File: src/rtl/calc_engine.sv
// Sequential four-function calculator: latches A/B/Op on a synchronised "equals"
// press, then produces a 2*WIDTH-bit result with Busy/Done/Err status.
module calc_engine #(
  parameter int WIDTH       = 8,
  parameter int SYNC_STAGES = 2
) (
  input  logic                 clk,
  input  logic                 reset,
  input  logic                 Key,
  input  logic [1:0]           Op,
  input  logic [WIDTH-1:0]     A,
  input  logic [WIDTH-1:0]     B,
  output logic [2*WIDTH-1:0]   Result,
  output logic                 Busy,
  output logic                 Done,
  output logic                 Err
);

  localparam int SS = (SYNC_STAGES < 2) ? 2 : SYNC_STAGES;
  localparam int FW = $clog2(SS + 1);
  localparam int CW = (WIDTH > 1) ? $clog2(WIDTH) : 1;
  localparam logic [FW-1:0] FLUSH_DONE = FW'(SS);
  localparam logic [CW-1:0] CNT_LAST   = CW'(WIDTH - 1);

  typedef enum logic [1:0] {IDLE = 2'd0, EXEC = 2'd1, RUN = 2'd2, DONE = 2'd3} state_t;

  state_t               state_r, state_nxt_s;
  logic [SS-1:0]        sync_r;
  logic [FW-1:0]        flush_r;
  logic                 armed_r;
  logic                 prev_r;
  logic                 key_sync_s;
  logic                 detect_s;
  logic                 start_s;
  logic [1:0]           op_r;
  logic [WIDTH-1:0]     a_r, b_r;
  logic [WIDTH-1:0]     acc_r, mq_r;
  logic [CW-1:0]        cnt_r;
  logic [2*WIDTH-1:0]   result_r;
  logic                 busy_r, done_r, err_r;
  logic [WIDTH:0]       sum_s, shifted_s;
  logic [WIDTH-1:0]     diff_s, acc_nxt_s, mq_nxt_s;
  logic [2*WIDTH-1:0]   exec_res_s;
  logic                 exec_err_s;

  assign key_sync_s = sync_r[SS-1];
  // The pipeline must be flushed and a released level seen before any press
  // counts, so a key held through reset release cannot start an operation.
  assign detect_s   = armed_r & prev_r & ~key_sync_s;

  // Key synchroniser, flush counter, arming flag and previous-level register
  always_ff @(posedge clk or negedge reset) begin
    if (!reset) begin
      sync_r  <= {SS{1'b1}};
      flush_r <= {FW{1'b0}};
      armed_r <= 1'b0;
      prev_r  <= 1'b1;
    end else begin
      sync_r  <= {sync_r[SS-2:0], Key};
      prev_r  <= key_sync_s;
      if (flush_r != FLUSH_DONE) begin
        flush_r <= flush_r + {{(FW-1){1'b0}}, 1'b1};
      end
      if ((flush_r == FLUSH_DONE) && key_sync_s) begin
        armed_r <= 1'b1;
      end
    end
  end

  // State register
  always_ff @(posedge clk or negedge reset) begin
    if (!reset) begin
      state_r <= IDLE;
    end else begin
      state_r <= state_nxt_s;
    end
  end

  // Next-state logic
  always_comb begin
    state_nxt_s = state_r;
    start_s     = 1'b0;
    case (state_r)
      IDLE, DONE: begin
        if (detect_s) begin
          start_s = 1'b1;
          if (Op == 2'b10) begin
            state_nxt_s = RUN;
          end else if ((Op == 2'b11) && (B != {WIDTH{1'b0}})) begin
            state_nxt_s = RUN;
          end else begin
            state_nxt_s = EXEC;
          end
        end else begin
          state_nxt_s = state_r;
        end
      end
      EXEC: state_nxt_s = DONE;
      RUN: begin
        if (cnt_r == CNT_LAST) begin
          state_nxt_s = DONE;
        end else begin
          state_nxt_s = RUN;
        end
      end
      default: state_nxt_s = IDLE;
    endcase
  end

  // One iteration of shift-add multiply or restoring divide
  always_comb begin
    sum_s     = mq_r[0] ? ({1'b0, acc_r} + {1'b0, a_r}) : {1'b0, acc_r};
    shifted_s = {acc_r, mq_r[WIDTH-1]};
    diff_s    = shifted_s[WIDTH-1:0] - b_r;
    if (op_r == 2'b11) begin
      if (shifted_s >= {1'b0, b_r}) begin
        acc_nxt_s = diff_s;
        mq_nxt_s  = {mq_r[WIDTH-2:0], 1'b1};
      end else begin
        acc_nxt_s = shifted_s[WIDTH-1:0];
        mq_nxt_s  = {mq_r[WIDTH-2:0], 1'b0};
      end
    end else begin
      acc_nxt_s = sum_s[WIDTH:1];
      mq_nxt_s  = {sum_s[0], mq_r[WIDTH-1:1]};
    end
  end

  // Single-cycle results: add, subtract, divide by zero
  always_comb begin
    exec_err_s = 1'b0;
    case (op_r)
      2'b00: exec_res_s = {{WIDTH{1'b0}}, a_r} + {{WIDTH{1'b0}}, b_r};
      2'b01: exec_res_s = {{WIDTH{1'b0}}, a_r} - {{WIDTH{1'b0}}, b_r};
      2'b11: begin
        exec_res_s = {(2*WIDTH){1'b1}};
        exec_err_s = 1'b1;
      end
      default: exec_res_s = {(2*WIDTH){1'b0}};
    endcase
  end

  // Operand capture, iteration datapath and registered status outputs
  always_ff @(posedge clk or negedge reset) begin
    if (!reset) begin
      op_r     <= 2'b00;
      a_r      <= {WIDTH{1'b0}};
      b_r      <= {WIDTH{1'b0}};
      acc_r    <= {WIDTH{1'b0}};
      mq_r     <= {WIDTH{1'b0}};
      cnt_r    <= {CW{1'b0}};
      result_r <= {(2*WIDTH){1'b0}};
      busy_r   <= 1'b0;
      done_r   <= 1'b0;
      err_r    <= 1'b0;
    end else if (start_s) begin
      op_r   <= Op;
      a_r    <= A;
      b_r    <= B;
      acc_r  <= {WIDTH{1'b0}};
      mq_r   <= (Op == 2'b10) ? B : A;
      cnt_r  <= {CW{1'b0}};
      busy_r <= 1'b1;
      done_r <= 1'b0;
      err_r  <= 1'b0;
    end else if (state_r == EXEC) begin
      result_r <= exec_res_s;
      err_r    <= exec_err_s;
      busy_r   <= 1'b0;
      done_r   <= 1'b1;
    end else if (state_r == RUN) begin
      acc_r <= acc_nxt_s;
      mq_r  <= mq_nxt_s;
      cnt_r <= cnt_r + {{(CW-1){1'b0}}, 1'b1};
      if (cnt_r == CNT_LAST) begin
        result_r <= {acc_nxt_s, mq_nxt_s};
        busy_r   <= 1'b0;
        done_r   <= 1'b1;
      end
    end
  end

  assign Result = result_r;
  assign Busy   = busy_r;
  assign Done   = done_r;
  assign Err    = err_r;

endmodule

File: config.mk
export PLATFORM = ihp-sg13g2
export DESIGN_NAME = calc_engine
export DESIGN_NICKNAME = d
export VERILOG_FILES = /design/src/rtl/calc_engine.sv
export SDC_FILE = /design/constraint.sdc
export NUM_CORES = 1
export LEC_CHECK = 0
export BUFFER_PORTS_ARGS = -buffer_cell sg13g2_buf_2
export CAP_MARGIN = 5
export CORE_UTILIZATION = 39
export DETAILED_ROUTE_END_ITERATION = 10
export PLACE_DENSITY = 0.67
export SLEW_MARGIN = 20
export SYNTH_ARGS = -nofsm -noshare
export SYNTH_HDL_FRONTEND = slang
export SYNTH_SLANG_ARGS = --single-unit
File: constraint.sdc
create_clock -name clk -period 4.92 [get_ports clk]
set_input_delay 0 -clock clk [delete_from_list [all_inputs] [get_ports clk]]
set_output_delay 0 -clock clk [all_outputs]
set_load 0.005 [all_outputs]
==> metrics.log, run 1 <==
INFO  metric status = finished with violations
INFO  metric failing_checks = fanout limit
INFO  metric mostFrequentLayoutCells = o21ai_1, nand2_1, dfrbpq_1, nor2_1, buf_1
INFO  metric r2r_end = acc_r[6]
INFO  metric post-route-util = 46.0%
INFO  metric final.setup.tns = 0 ps
INFO  metric insertedDiodeCount = 0
INFO  metric clk-insertion-delay-late = 290 ps
INFO  metric numPlacedInstances = 632
INFO  metric synth.yosys.warnings = 1
INFO  metric routed.top_layer = Metal5
INFO  metric headroom_to_the_max_slew_limit = 82.9%
INFO  metric worstSetupStartpointType = flop
INFO  metric route.detailed.drc = 0
INFO  metric cp_max_fo = 8
INFO  metric wl_metal4 = 1340 microns
INFO  metric cts_tree = done
INFO  metric layout.nets = 692
INFO  metric dpl.hpwl = 15400 microns
INFO  metric worst-r2r-setup-slack = 2700 ps
INFO  metric fmax = 0.451 GHz
INFO  metric dr.first_iter.drc_count = 327
INFO  metric floorplan.initialDensity = 39.9%
INFO  metric timing.critical_path.to_type = flop
INFO  metric drv_cap = 0
INFO  metric worstPathRequired = 5090 ps
INFO  metric synthToLayoutAreaGrowth = 15.2%
INFO  metric min-delay-path-class = input port to flop
INFO  metric post-route-min-period = 2220 ps
INFO  metric grt_pass1_vias = 4480
INFO  metric regArea = 3140 sq um
INFO  metric ctsHtreeMaxLevel = 4
INFO  metric multi_input_gate_area_in_the_final_layout = 4630 sq um
INFO  metric final-instance-count-excl-fill = 669
INFO  metric yosys.cell_types.count = 37
INFO  metric post_synth.cell_area_avg = 14.1 sq um
INFO  metric worst_setup_path_startpoint = b_r[0]
INFO  metric port-buffer-count = 39
INFO  metric number_of_max_fanout_violations_in_the_final_report = 1
INFO  metric p_leak = 0.767 uW
INFO  metric rsz0062_at_grt = no
INFO  metric reg2reg_from = b_r[0]
INFO  metric cts_inserted_buffers = 17
INFO  metric crit_end = acc_r[6]
INFO  metric timing.critical_path.arrival = 2390 ps
INFO  metric clock_sinks = 64
INFO  metric die_w = 182 microns
INFO  metric cts-root-buf = buf_8
INFO  metric vdd_ir_drop_max = 0.00569 V
INFO  metric cts.reportedPaths.clkPinSlew = 30 ps
INFO  metric dpl-instance-area = 8600 sq um
INFO  metric total_nets_after_synthesis = 616
INFO  metric cts.repair_timing.setup_buffer_count = 0
INFO  metric core_area = 21000 sq um
INFO  metric hold_buffers = 20
INFO  metric ff2ff_path_depth = 10
INFO  metric finalHoldViolations = 0
INFO  metric worstMarginPinSlew = 428 ps
INFO  metric largest_net_degree_at_the_start_of_global_routing = 17
INFO  metric grt.total_usage = 8.22%
INFO  metric detail_route.wl_per_cell = 29.4 microns
INFO  metric postSynthRegisterBits = 64
INFO  metric syn-cell-area = 8400 sq um
INFO  metric well_tap_count = 0
INFO  metric syn-instance-count = 595
INFO  metric ios = 40
INFO  metric critical_path_class = flop to flop
INFO  metric core.rowCount = 38
INFO  metric period_share = 45.1%
INFO  metric firstDrtPassIters = 5
INFO  metric routed-via-count = 4639
INFO  metric setup_violations = 0
INFO  metric max-clock-path-buffers = 2
INFO  metric metal3_length = 8750 microns
INFO  metric final_design_area_no_fill = 9670 sq um
INFO  metric die-area = 33000 sq um
INFO  metric globalplace.congestion = 0.489
INFO  metric post_cts_resized = 0
INFO  metric power_density = 340 nW/um^2
INFO  metric grt-ovfl-total = 0
INFO  metric fillerInstances = 1278
INFO  metric drt.antenna.violating_nets = 0
INFO  metric skew = 3.92 ps
INFO  metric most_common_library_cell_in_the_layout_ignoring_fill_and_taps = o21ai_1
INFO  metric wl_final = 19700 microns
INFO  metric ratio_of_cells_with_drive_above_1_in_the_final_layout = 10.9%
INFO  metric grt_pass1_wl = 31000 microns
INFO  metric seq_area_frac_synth = 37.3%
INFO  metric grt_antenna_before_repair = 0
INFO  metric die_height = 182 microns
INFO  metric timing.final.max_slew_violations = 0
INFO  metric wirelength_metal2 = 9550 microns
INFO  metric via_per_inst = 6.93
[cells by family (layout without fill, tap and decap cells)]
| kind of cell | after synthesis | count (layout) | synth area share [%] |
|---|---|---|---|
| AOI/OAI and AO/OA | 157 | 157 | 19.3 |
| DFF | 64 | 64 | 37.3 |
| buffers and inverters | 74 | 148 | 7.58 |
| xor gates and xnor gates | 32 | 32 | 5.53 |
| muxes | 19 | 19 | 4.10 |
| and+or+nand+nor | 249 | 249 | 26.2 |
[critical path, stage by stage (launching register included)]
cell      delay [ps]
dfrbpq_1         220
buf_1            200
nor2b_2          200
a21oi_2          120
o21ai_1          220
nand3_1          170
nand2_1          120
mux2_1           190
nor4_1           380
nand4_1          220
nand3_1           60
[where the power goes]
part / switching (uW) / internal, uW
sequential: 162 / 1020
combinational: 852 / 582
clock: 188 / 485
total: 1200 / 2090
[synthesized netlist by cell type]
library cell | instances | area, sq um
a21o_1 | 12 | 152
a21oi_1 | 39 | 354
a21oi_2 | 4 | 58.1
a221oi_1 | 22 | 319
a22oi_1 | 7 | 75.9
and2_1 | 12 | 109
and3_1 | 6 | 76.2
and3_2 | 1 | 12.7
and4_1 | 2 | 29.0
buf_1 | 33 | 240
buf_2 | 4 | 36.3
buf_4 | 5 | 72.6
buf_8 | 6 | 142
dfrbpq_1 | 64 | 3140
inv_1 | 23 | 125
inv_2 | 3 | 21.8
mux2_1 | 19 | 345
nand2_1 | 71 | 515
nand2b_1 | 20 | 181
nand2b_2 | 2 | 29.0
nand3_1 | 21 | 191
nand3b_1 | 2 | 25.4
nand4_1 | 2 | 21.8
nor2_1 | 50 | 363
nor2_2 | 1 | 10.9
nor2b_1 | 10 | 90.7
nor2b_2 | 2 | 25.4
nor3_1 | 14 | 127
nor3_2 | 1 | 16.3
nor4_1 | 13 | 142
nor4_2 | 3 | 65.3
o21ai_1 | 73 | 662
or2_1 | 11 | 99.8
or3_1 | 3 | 38.1
or4_1 | 2 | 29.0
xnor2_1 | 23 | 334
xor2_1 | 9 | 131
[area by class of cell]
| cell class | instances | share of cell area (%) |
|---|---|---|
| Clock buffer | 17 | 7.75 |
| Inverter | 26 | 1.52 |
| Multi-Input combinational cell | 457 | 47.8 |
| Sequential cell | 64 | 32.4 |
| Timing Repair Buffer | 105 | 10.5 |
[sequential cells by signal (all words and copies together), names as in the netlist]
register and flops:
b_r 8, mq_r 8, prev_r 1, a_r 8, cnt_r 3, acc_r 8, flush_r 2, sync_r 2
Result 16, state_r 2, Done 1, op_r 2, armed_r 1, Busy 1, Err 1
[how the worst min path moves through the flow]
| stage | from | end | slack [ps] | depth (start not counted) |
|---|---|---|---|---|
| final | Key | sync_r[0] | 180 | 3 |
| after global routing | Key | sync_r[0] | 170 | 3 |
| after CTS | Key | sync_r[0] | 160 | 3 |
| after detailed placement | Key | sync_r[0] | 110 | 2 |
| after global placement | Key | sync_r[0] | 110 | 2 |
| after floorplan | Key | sync_r[0] | 50 | 1 |
[stage by stage]
| step | hold WS, ps | worst slack (ps) | total power, uW |
|---|---|---|---|
| 6_report | 176 | 2700 | 3290 |
| 5_1_grt | 169 | 2490 | 3500 |
| 4_1_cts | 157 | 2750 | 3280 |
| 3_5_place_dp | 113 | 2740 | 2580 |
| 3_3_place_gp | 110 | 2900 | 2540 |
| 2_1_floorplan | 50.8 | 3280 | 2240 |
[metal layers]
metal | vias up | GRT usage, %
Metal5 | - | 0
Metal4 | 4 | 0.136
Metal3 | 226 | 12.9
Metal2 | 2149 | 20.8
Metal1 | 2260 | -
(Power assumes the default switching activity.)
==> run 2, diff against run 1 <==
- ABC_AREA: unset -> 1
- PLACE_DENSITY: 0.67 -> 0.68
- clock period: 4.92 -> 2.1 ns (I/O delays scaled with it)
==> run 2 against run 1 <==
Against the previous run:
- worst hold slack lost 42 ps
- the run still ends with fanout limit unresolved
- clock power rose by 36%
- fmax rose by 17%
- sequential power grew 130%
- total power up 100%
- flip-flop and latch count did not move
- core utilization shrank 0.90 points
- first-iteration DRC count down 28%
- via count fell by 15%
- clock-buffer cell count did not move
- global-route usage down 0.86 points
- highest routed layer is now Metal4
==> metrics.log, run 2 <==
INFO  metric slowest_stage = dfrbpq_1
INFO  metric number_of_max_fanout_violations_in_the_final_report = 1 (unchanged)
INFO  metric synth_ff_type = dfrbpq_1
INFO  metric rsz0062_at_grt = no
INFO  metric routed-via-count = 3933 (-15%)
INFO  metric setup_violations = 0 (unchanged)
INFO  metric worst_path_dominant_cell_family = simple AND/OR/NAND/NOR gates
INFO  metric status = finished with violations
INFO  metric yosys.cell_types.count = 34 (-8.1%)
INFO  metric synth_xor_xnor_area_share = 6.00% (+0.47 points)
INFO  metric muxShareOfSynthArea = 0.968% (-3.1 points)
INFO  metric worstMarginPinSlew = 477 ps (+49.4 ps)
INFO  metric grt_antenna_before_repair = 0 (unchanged)
INFO  metric final_design_area_no_fill = 8490 sq um (-12%)
INFO  metric wirelength_metal2 = 8000 microns (-16%)
INFO  metric synth.yosys.warnings = 1 (unchanged)
INFO  metric post_cts_resized = 0 (unchanged)
INFO  metric failing_checks = fanout limit
INFO  metric skew = 3.17 ps (-0.756 ps)
INFO  metric yosys.cell_count.top_type = nand2_1
INFO  metric preCtsSetupSlack = 260 ps (-2490 ps)
INFO  metric drv_cap = 0 (unchanged)
INFO  metric grt-ovfl-total = 0 (unchanged)
INFO  metric multi_input_gate_area_in_the_final_layout = 3640 sq um (-21%)
INFO  metric finalHoldViolations = 0 (unchanged)
INFO  metric fillerInstances = 1150 (-10%)
INFO  metric timing.critical_path.buf_inv = 1 (unchanged)
INFO  metric netlist.area_leader.share = 41.8% (+4.5 points)
INFO  metric synthTopCellsByArea = dfrbpq_1, nand2_1, o21ai_1
INFO  metric die_w = 174 microns (-4.4%)
INFO  metric floorplan.initialDensity = 39.9% (-0.076 points)
INFO  metric firstDrtPassIters = 4 (-1)
INFO  metric p_leak = 0.692 uW (-9.7%)
INFO  metric cts_tree = done
INFO  metric timing.critical_path.cells = nand2_2, a21oi_2, nand2_2, nand3_1, nand2_2, nand2_2, nand2_2, nand2_2, nand3_1, nand3_1, nand3_1, buf_1, nand3_1, nand3_1, nand2_1, nand2_1, a21oi_1
INFO  metric total_nets_after_synthesis = 572 (-7.1%)
INFO  metric timing.critical_path.to_type = flop
INFO  metric syn-instance-count = 551 (-7.4%)
INFO  metric compound_cell_area_share_of_the_yosys_netlist = 15.4% (-3.9 points)
INFO  metric via_per_inst = 6.18 (-11%)
INFO  metric grt_pass1_wl = 25700 microns (-17%)
INFO  metric synth_top_cells_by_count = nand2_1, o21ai_1, dfrbpq_1, inv_1, nor2_1
INFO  metric core_area = 18800 sq um (-11%)
INFO  metric fmax = 0.526 GHz (+17%)
INFO  metric ios = 40 (unchanged)
INFO  metric fin_hold_ws = 135 ps (-41.7 ps)
INFO  metric ctsHtreeMaxLevel = 4 (unchanged)
INFO  metric dpl-instance-area = 7770 sq um (-9.7%)
INFO  metric final.setup.tns = 0 ps (unchanged)
INFO  metric cts_inserted_buffers = 17 (unchanged)
INFO  metric vdd_ir_drop_max = 0.0241 V (+320%)
INFO  metric cp_max_fo = 8 (unchanged)
INFO  metric simple_gate_share_of_the_synthesized_area = 26.2% (about the same)
INFO  metric route.detailed.drc = 0 (unchanged)
INFO  metric die_height = 174 microns (-4.4%)
INFO  metric postSynthRegisterBits = 64 (unchanged)
INFO  metric routed.top_layer = Metal4
INFO  metric synth_top_cell_by_area = dfrbpq_1
INFO  metric layout.nets = 659 (-4.8%)
INFO  metric seq_area_frac_synth = 41.8% (+4.5 points)
INFO  metric headroom_to_the_max_slew_limit = 81.0% (-2.0 points)
INFO  metric core.rowCount = 36 (-5.3%)
INFO  metric numPlacedInstances = 599 (-5.2%)
INFO  metric max-clock-path-buffers = 2 (unchanged)
INFO  metric port-buffer-count = 39 (unchanged)
INFO  metric cts.reportedPaths.clkPinSlew = 30 ps (about the same)
INFO  metric cts.repair_timing.setup_buffer_count = 0 (unchanged)
INFO  metric post-route-min-period = 1900 ps (-315 ps)
INFO  metric largest_net_degree_at_the_start_of_global_routing = 17 (unchanged)
INFO  metric wl_metal4 = 808 microns (-40%)
INFO  metric timing.critical_path.arrival = 2110 ps (-280 ps)
INFO  metric metal3_length = 7250 microns (-17%)
INFO  metric grt.total_usage = 7.36% (-0.86 points)
INFO  metric synthToLayoutAreaGrowth = 13.1%
INFO  metric insertedDiodeCount = 0 (unchanged)
INFO  metric regArea = 3140 sq um (unchanged)
INFO  metric detail_route.wl_per_cell = 25.2 microns (-14%)
INFO  metric dpl.hpwl = 12800 microns (-17%)
INFO  metric mostFrequentLayoutCells = nand2_1, o21ai_1, dfrbpq_1, inv_1, nor2_1
INFO  metric main_combinational_cell_family_by_area_after_synthesis = simple AND/OR/NAND/NOR gates
INFO  metric most_common_library_cell_in_the_layout_ignoring_fill_and_taps = nand2_1
INFO  metric timing.final.max_slew_violations = 0 (unchanged)
INFO  metric post_synth.cell_area_avg = 13.6 sq um (-3.6%)
INFO  metric period_share = 90.6% (+46 points)
INFO  metric power_density = 792 nW/um^2 (+130%)
INFO  metric worstPathRequired = 2300 ps (-2790 ps)
INFO  metric dr.first_iter.drc_count = 235 (-28%)
INFO  metric ratio_of_cells_with_drive_above_1_in_the_final_layout = 13.8% (+2.9 points)
INFO  metric well_tap_count = 0 (unchanged)
INFO  metric clock_sinks = 64 (unchanged)
INFO  metric drt.antenna.violating_nets = 0 (unchanged)
INFO  metric cts-root-buf = buf_4
INFO  metric wl_final = 16100 microns (-18%)
INFO  metric critical_path_class = flop to flop
INFO  metric die-area = 30200 sq um (-8.7%)
INFO  metric largest_register_ff_count = 16 (unchanged)
INFO  metric grt_pass1_vias = 4010 (-10%)
INFO  metric fin_ws = 198 ps (-2510 ps)
INFO  metric critPathMaxStageDelay = 270 ps (-110 ps)
INFO  metric syn-cell-area = 7500 sq um (-11%)
INFO  metric clk-insertion-delay-late = 330 ps (+40 ps)
INFO  metric final-instance-count-excl-fill = 636 (-4.9%)
INFO  metric globalplace.congestion = 0.518 (+6.0%)
INFO  metric min-delay-path-class = input port to flop
INFO  metric worstSetupStartpointType = flop
==> run 2: changes by cell type after synthesis, moves of 12 or more <==
cell,previous run,this run
nor4_1,13,1
nand3_1,21,38
buf_1,33,15
a221oi_1,22,5
nand2_1,71,104
nand2_2,0,20
inv_1,23,64
mux2_1,19,4
==> run 2: kinds of logic (layout without fill, tap and decap cells) <==
kind of cell / after synthesis / in the layout
AND/OR/NAND/NOR: 240 / 240
buffers and inverters: 93 / 178
multiplexers: 4 / 4
AO/OA/AOI/OAI: 119 / 119
flip-flops: 64 / 64
XOR/XNOR: 31 / 31
==> run 2: layer usage <==
layer   track usage [%]  vias up
Metal1                -     1993
Metal2             17.8     1818
Metal5                0        -
Metal3             11.9      122
Metal4            0.538        0
==> run 2: worst register-to-register path, stage by stage, from the launching register on <==
cell and delay [ps]:
dfrbpq_1 270, nand2_2 90, a21oi_2 100, nand2_2 70
nand3_1 70, nand2_2 70, nand2_2 40, nand2_2 60
nand2_2 40, nand3_1 100, nand3_1 90, nand3_1 200
buf_1 210, nand3_1 70, nand3_1 90, nand2_1 60
nand2_1 60, a21oi_1 80
==> run 2: per-stage QoR <==
stage                     util (%)  power (uW)
final                         45.1        6720
after global routing          45.1        7160
after detailed placement      41.3        5730
after global placement        41.3        5640
after floorplan                  -        5060
after CTS                     45.1        6690
==> run 2: timing repair <==
action	4_1_cts	5_1_grt
hold endpoints to repair	28	0
endpoints found under the setup margin	0	0
hold buffers	20	0
==> run 2: cell type report <==
type | instances | share of cell area [%]
repair buffers | 93 | 10.9
multi-input cells | 394 | 42.9
flip-flops and latches | 64 | 36.9
inverters | 68 | 4.62
clock buffers | 17 | 4.62
==> run 2: power by group <==
part           internal, uW  switching (uW)  total (uW)
sequential             2410             354        2760
combinational          1190            1860        3040
clock                   573             342         915
total                  4170            2550        6720
==> run 2: worst paths after layout <==
kind                       cells past startpoint       from  slack (ps)          to
min                                            3        Key         130   sync_r[0]
max reg2reg                                   17     b_r[1]         200   Result[8]
max in group asynchronous                      5      reset        1150      b_r[5]
min reg2reg                                    0  sync_r[0]         200   sync_r[1]
max                                           17     b_r[1]         200   Result[8]
min in group asynchronous                      2      reset         220  flush_r[1]
==> run 3, diff against run 2 <==
- CORE_ASPECT_RATIO: unset -> 0.7
- SETUP_SLACK_MARGIN: unset -> 0.4
- TNS_END_PERCENT: unset -> 30
==> run 3 against run 2 <==
Against the previous run:
- the run still ends with fanout limit unresolved
- clock skew up 7.2 ps
- total power is 19% higher
- clock power rose by 74%
- sequential power hardly changed
- flip-flop and latch count stayed put
- global-route usage increased by 0.49 points
- sequential share of layout area shrank 3.2 points
- largest cell class unchanged
==> metrics.log, run 3 (synthesis gave the netlist of run 2 again) <==
INFO  metric routed-via-count = 4088 (+3.9%)
INFO  metric grt_pass1_wl = 26600 microns (+3.4%)
INFO  metric worstSetupStartpointType = flop
INFO  metric wl_final = 17900 microns (+11%)
INFO  metric power_density = 859 nW/um^2 (+8.5%)
INFO  metric headroom_to_the_max_slew_limit = 83.6% (+2.7 points)
INFO  metric rsz0062_at_grt = yes
INFO  metric reg2reg_from = b_r[0]
INFO  metric worstPathRequired = 2250 ps (-50 ps)
INFO  metric insertedDiodeCount = 0 (unchanged)
INFO  metric well_tap_count = 0 (unchanged)
INFO  metric largest_register_ff_count = 16 (unchanged)
INFO  metric failing_checks = fanout limit
INFO  metric detail_route.wl_per_cell = 26.2 microns (+3.8%)
INFO  metric die_w = 201 microns (+16%)
INFO  metric fmax = 0.555 GHz (+5.6%)
INFO  metric max-clock-path-buffers = 2 (unchanged)
INFO  metric grt-ovfl-total = 0 (unchanged)
INFO  metric dr.first_iter.drc_count = 297 (+26%)
INFO  metric number_of_max_fanout_violations_in_the_final_report = 1 (unchanged)
INFO  metric ctsHtreeMaxLevel = 4 (unchanged)
INFO  metric cts-root-buf = buf_8
INFO  metric grt.total_usage = 7.86% (+0.49 points)
INFO  metric skew = 10.4 ps (+7.24 ps)
INFO  metric critical_path_class = flop to flop
INFO  metric core.rowCount = 30 (-17%)
INFO  metric setup_violations = 0 (unchanged)
INFO  metric grt_pass1_vias = 4027 (+0.42%)
INFO  metric finalHoldViolations = 0 (unchanged)
INFO  metric status = finished with violations
INFO  metric timing.critical_path.arrival = 1950 ps (-160 ps)
INFO  metric p_leak = 0.645 uW (-6.7%)
INFO  metric post-route-min-period = 1800 ps (-102 ps)
INFO  metric ratio_of_cells_with_drive_above_1_in_the_final_layout = 19.2% (+5.4 points)
INFO  metric mostFrequentLayoutCells = nand2_1, buf_1, o21ai_1, inv_1, dfrbpq_1
INFO  metric cts_tree = done
INFO  metric dpl-instance-area = 7750 sq um (-0.21%)
INFO  metric hold_sp = Key
INFO  metric drv_cap = 0 (unchanged)
INFO  metric cts_inserted_buffers = 17 (unchanged)
INFO  metric via_per_inst = 6.00 (-2.9%)
INFO  metric min-delay-path-class = input port to flop
INFO  metric firstDrtPassIters = 5 (+1)
INFO  metric port-buffer-count = 39 (unchanged)
INFO  metric vdd_ir_drop_max = 0.0210 V (-13%)
INFO  metric worstMarginPinSlew = 410 ps (-67.1 ps)
INFO  metric fin_hold_ws = 169 ps (+33.9 ps)
INFO  metric dpl.hpwl = 12700 microns (-0.87%)
INFO  metric die_height = 151 microns (-13%)
INFO  metric fillerInstances = 1114 (-3.1%)
INFO  metric ios = 40 (unchanged)
INFO  metric largest_net_degree_at_the_start_of_global_routing = 17 (unchanged)
INFO  metric grt_antenna_before_repair = 0 (unchanged)
INFO  metric clock_sinks = 64 (unchanged)
INFO  metric cts.reportedPaths.clkPinSlew = 30 ps (about the same)
INFO  metric worst_setup_path_startpoint = b_r[0]
INFO  metric core_area = 18700 sq um (-0.46%)
INFO  metric globalplace.congestion = 0.509 (-1.8%)
INFO  metric period_share = 85.7% (-4.8 points)
INFO  metric timing.critical_path.to_type = flop
INFO  metric final_design_area_no_fill = 9340 sq um (+10%)
INFO  metric die-area = 30300 sq um (+0.51%)
INFO  metric route.detailed.drc = 0 (unchanged)
INFO  metric layout.nets = 704 (+6.8%)
INFO  metric cp_max_fo = 7 (-1)
INFO  metric most_common_library_cell_in_the_layout_ignoring_fill_and_taps = nand2_1
INFO  metric synthToLayoutAreaGrowth = 24.5%
INFO  metric drt.antenna.violating_nets = 0 (unchanged)
INFO  metric floorplan.initialDensity = 40.1% (+0.19 points)
INFO  metric final.setup.tns = 0 ps (unchanged)
INFO  metric clk-insertion-delay-late = 300 ps (-30 ps)
INFO  metric timing.final.max_slew_violations = 0 (unchanged)
## run 3: cell count changes in the layout (fill, tap and decap cells not counted), moves of 3 or more
cell      change
inv_1         -3
nand2_1      -16
a21oi_1       -5
buf_16       +17
buf_1        +36
inv_2         +3
a21oi_2       +5
dfrbpq_1      -9
buf_8        -15
nand2_2      +16
dfrbpq_2      +9
buf_2         +7
## run 3: path summary, 6_finish.rpt
kind,depth (start not counted),slack (ps),to
hold reg to reg,0,190,sync_r[1]
hold / removal,3,170,sync_r[0]
setup / recovery,18,300,Result[12]
setup reg to reg,18,300,Result[12]
min in group asynchronous,2,330,mq_r[4]
max in group asynchronous,5,1050,b_r[2]
## run 3: layout make-up
cell class | instances | area [sq um] | area share [%]
timing repair buffer | 138 | 1310 | 14.0
inverter | 68 | 397 | 4.25
clock buffer | 17 | 749 | 8.02
sequential | 64 | 3150 | 33.7
multi-input combinational | 394 | 3730 | 39.9
## run 3: critical path: stages, from the launching register on
cell and delay [ps]:
dfrbpq_2 220, inv_2 50, o21ai_1 160, o21ai_1 150, nand2_1 90, nand2_2 70, nand2_2 40, nand2b_1 90
nand2_2 70, nand2_2 60, nand2_2 50, nand2_2 50, nand2_2 40, nand2_2 60, nand2_2 40, nand3_1 100
nand2_2 60, nand2_2 150, a22oi_1 110
## run 3: repair_timing
item / CTS / global route
pin swaps: 4 / 18
resized for setup: 6 / 36
hold endpoints to repair: 28 / 0
setup endpoints to repair: 17 / 30
setup buffers: 18 / 30
hold buffers: 20 / 0
## run 3: routing by layer
layer,wire (microns),global-route usage [%],part of all wire (%)
Metal2,8590,17.8,48
Metal3,8520,14.0,48
Metal4,711,0.0302,4.0
Metal5,34,0,0.19
## run 3: stage by stage
step / power [uW] / setup WS [ps] / utilization, % / std cells
2_1_floorplan: 5060 / 601 / - / 551
3_3_place_gp: 5620 / 364 / 41.4 / 596
3_5_place_dp: 5720 / 284 / 41.4 / 596
4_1_cts: 7510 / 394 / 47.9 / 651
5_1_grt: 8500 / 180 / 49.9 / 681
6_report: 8020 / 300 / 49.9 / 681
## run 3: power breakdown
group          internal, uW  switching [uW]  total [uW]
sequential             2430             366        2790
clock                  1140             453        1590
combinational          1530            2100        3640
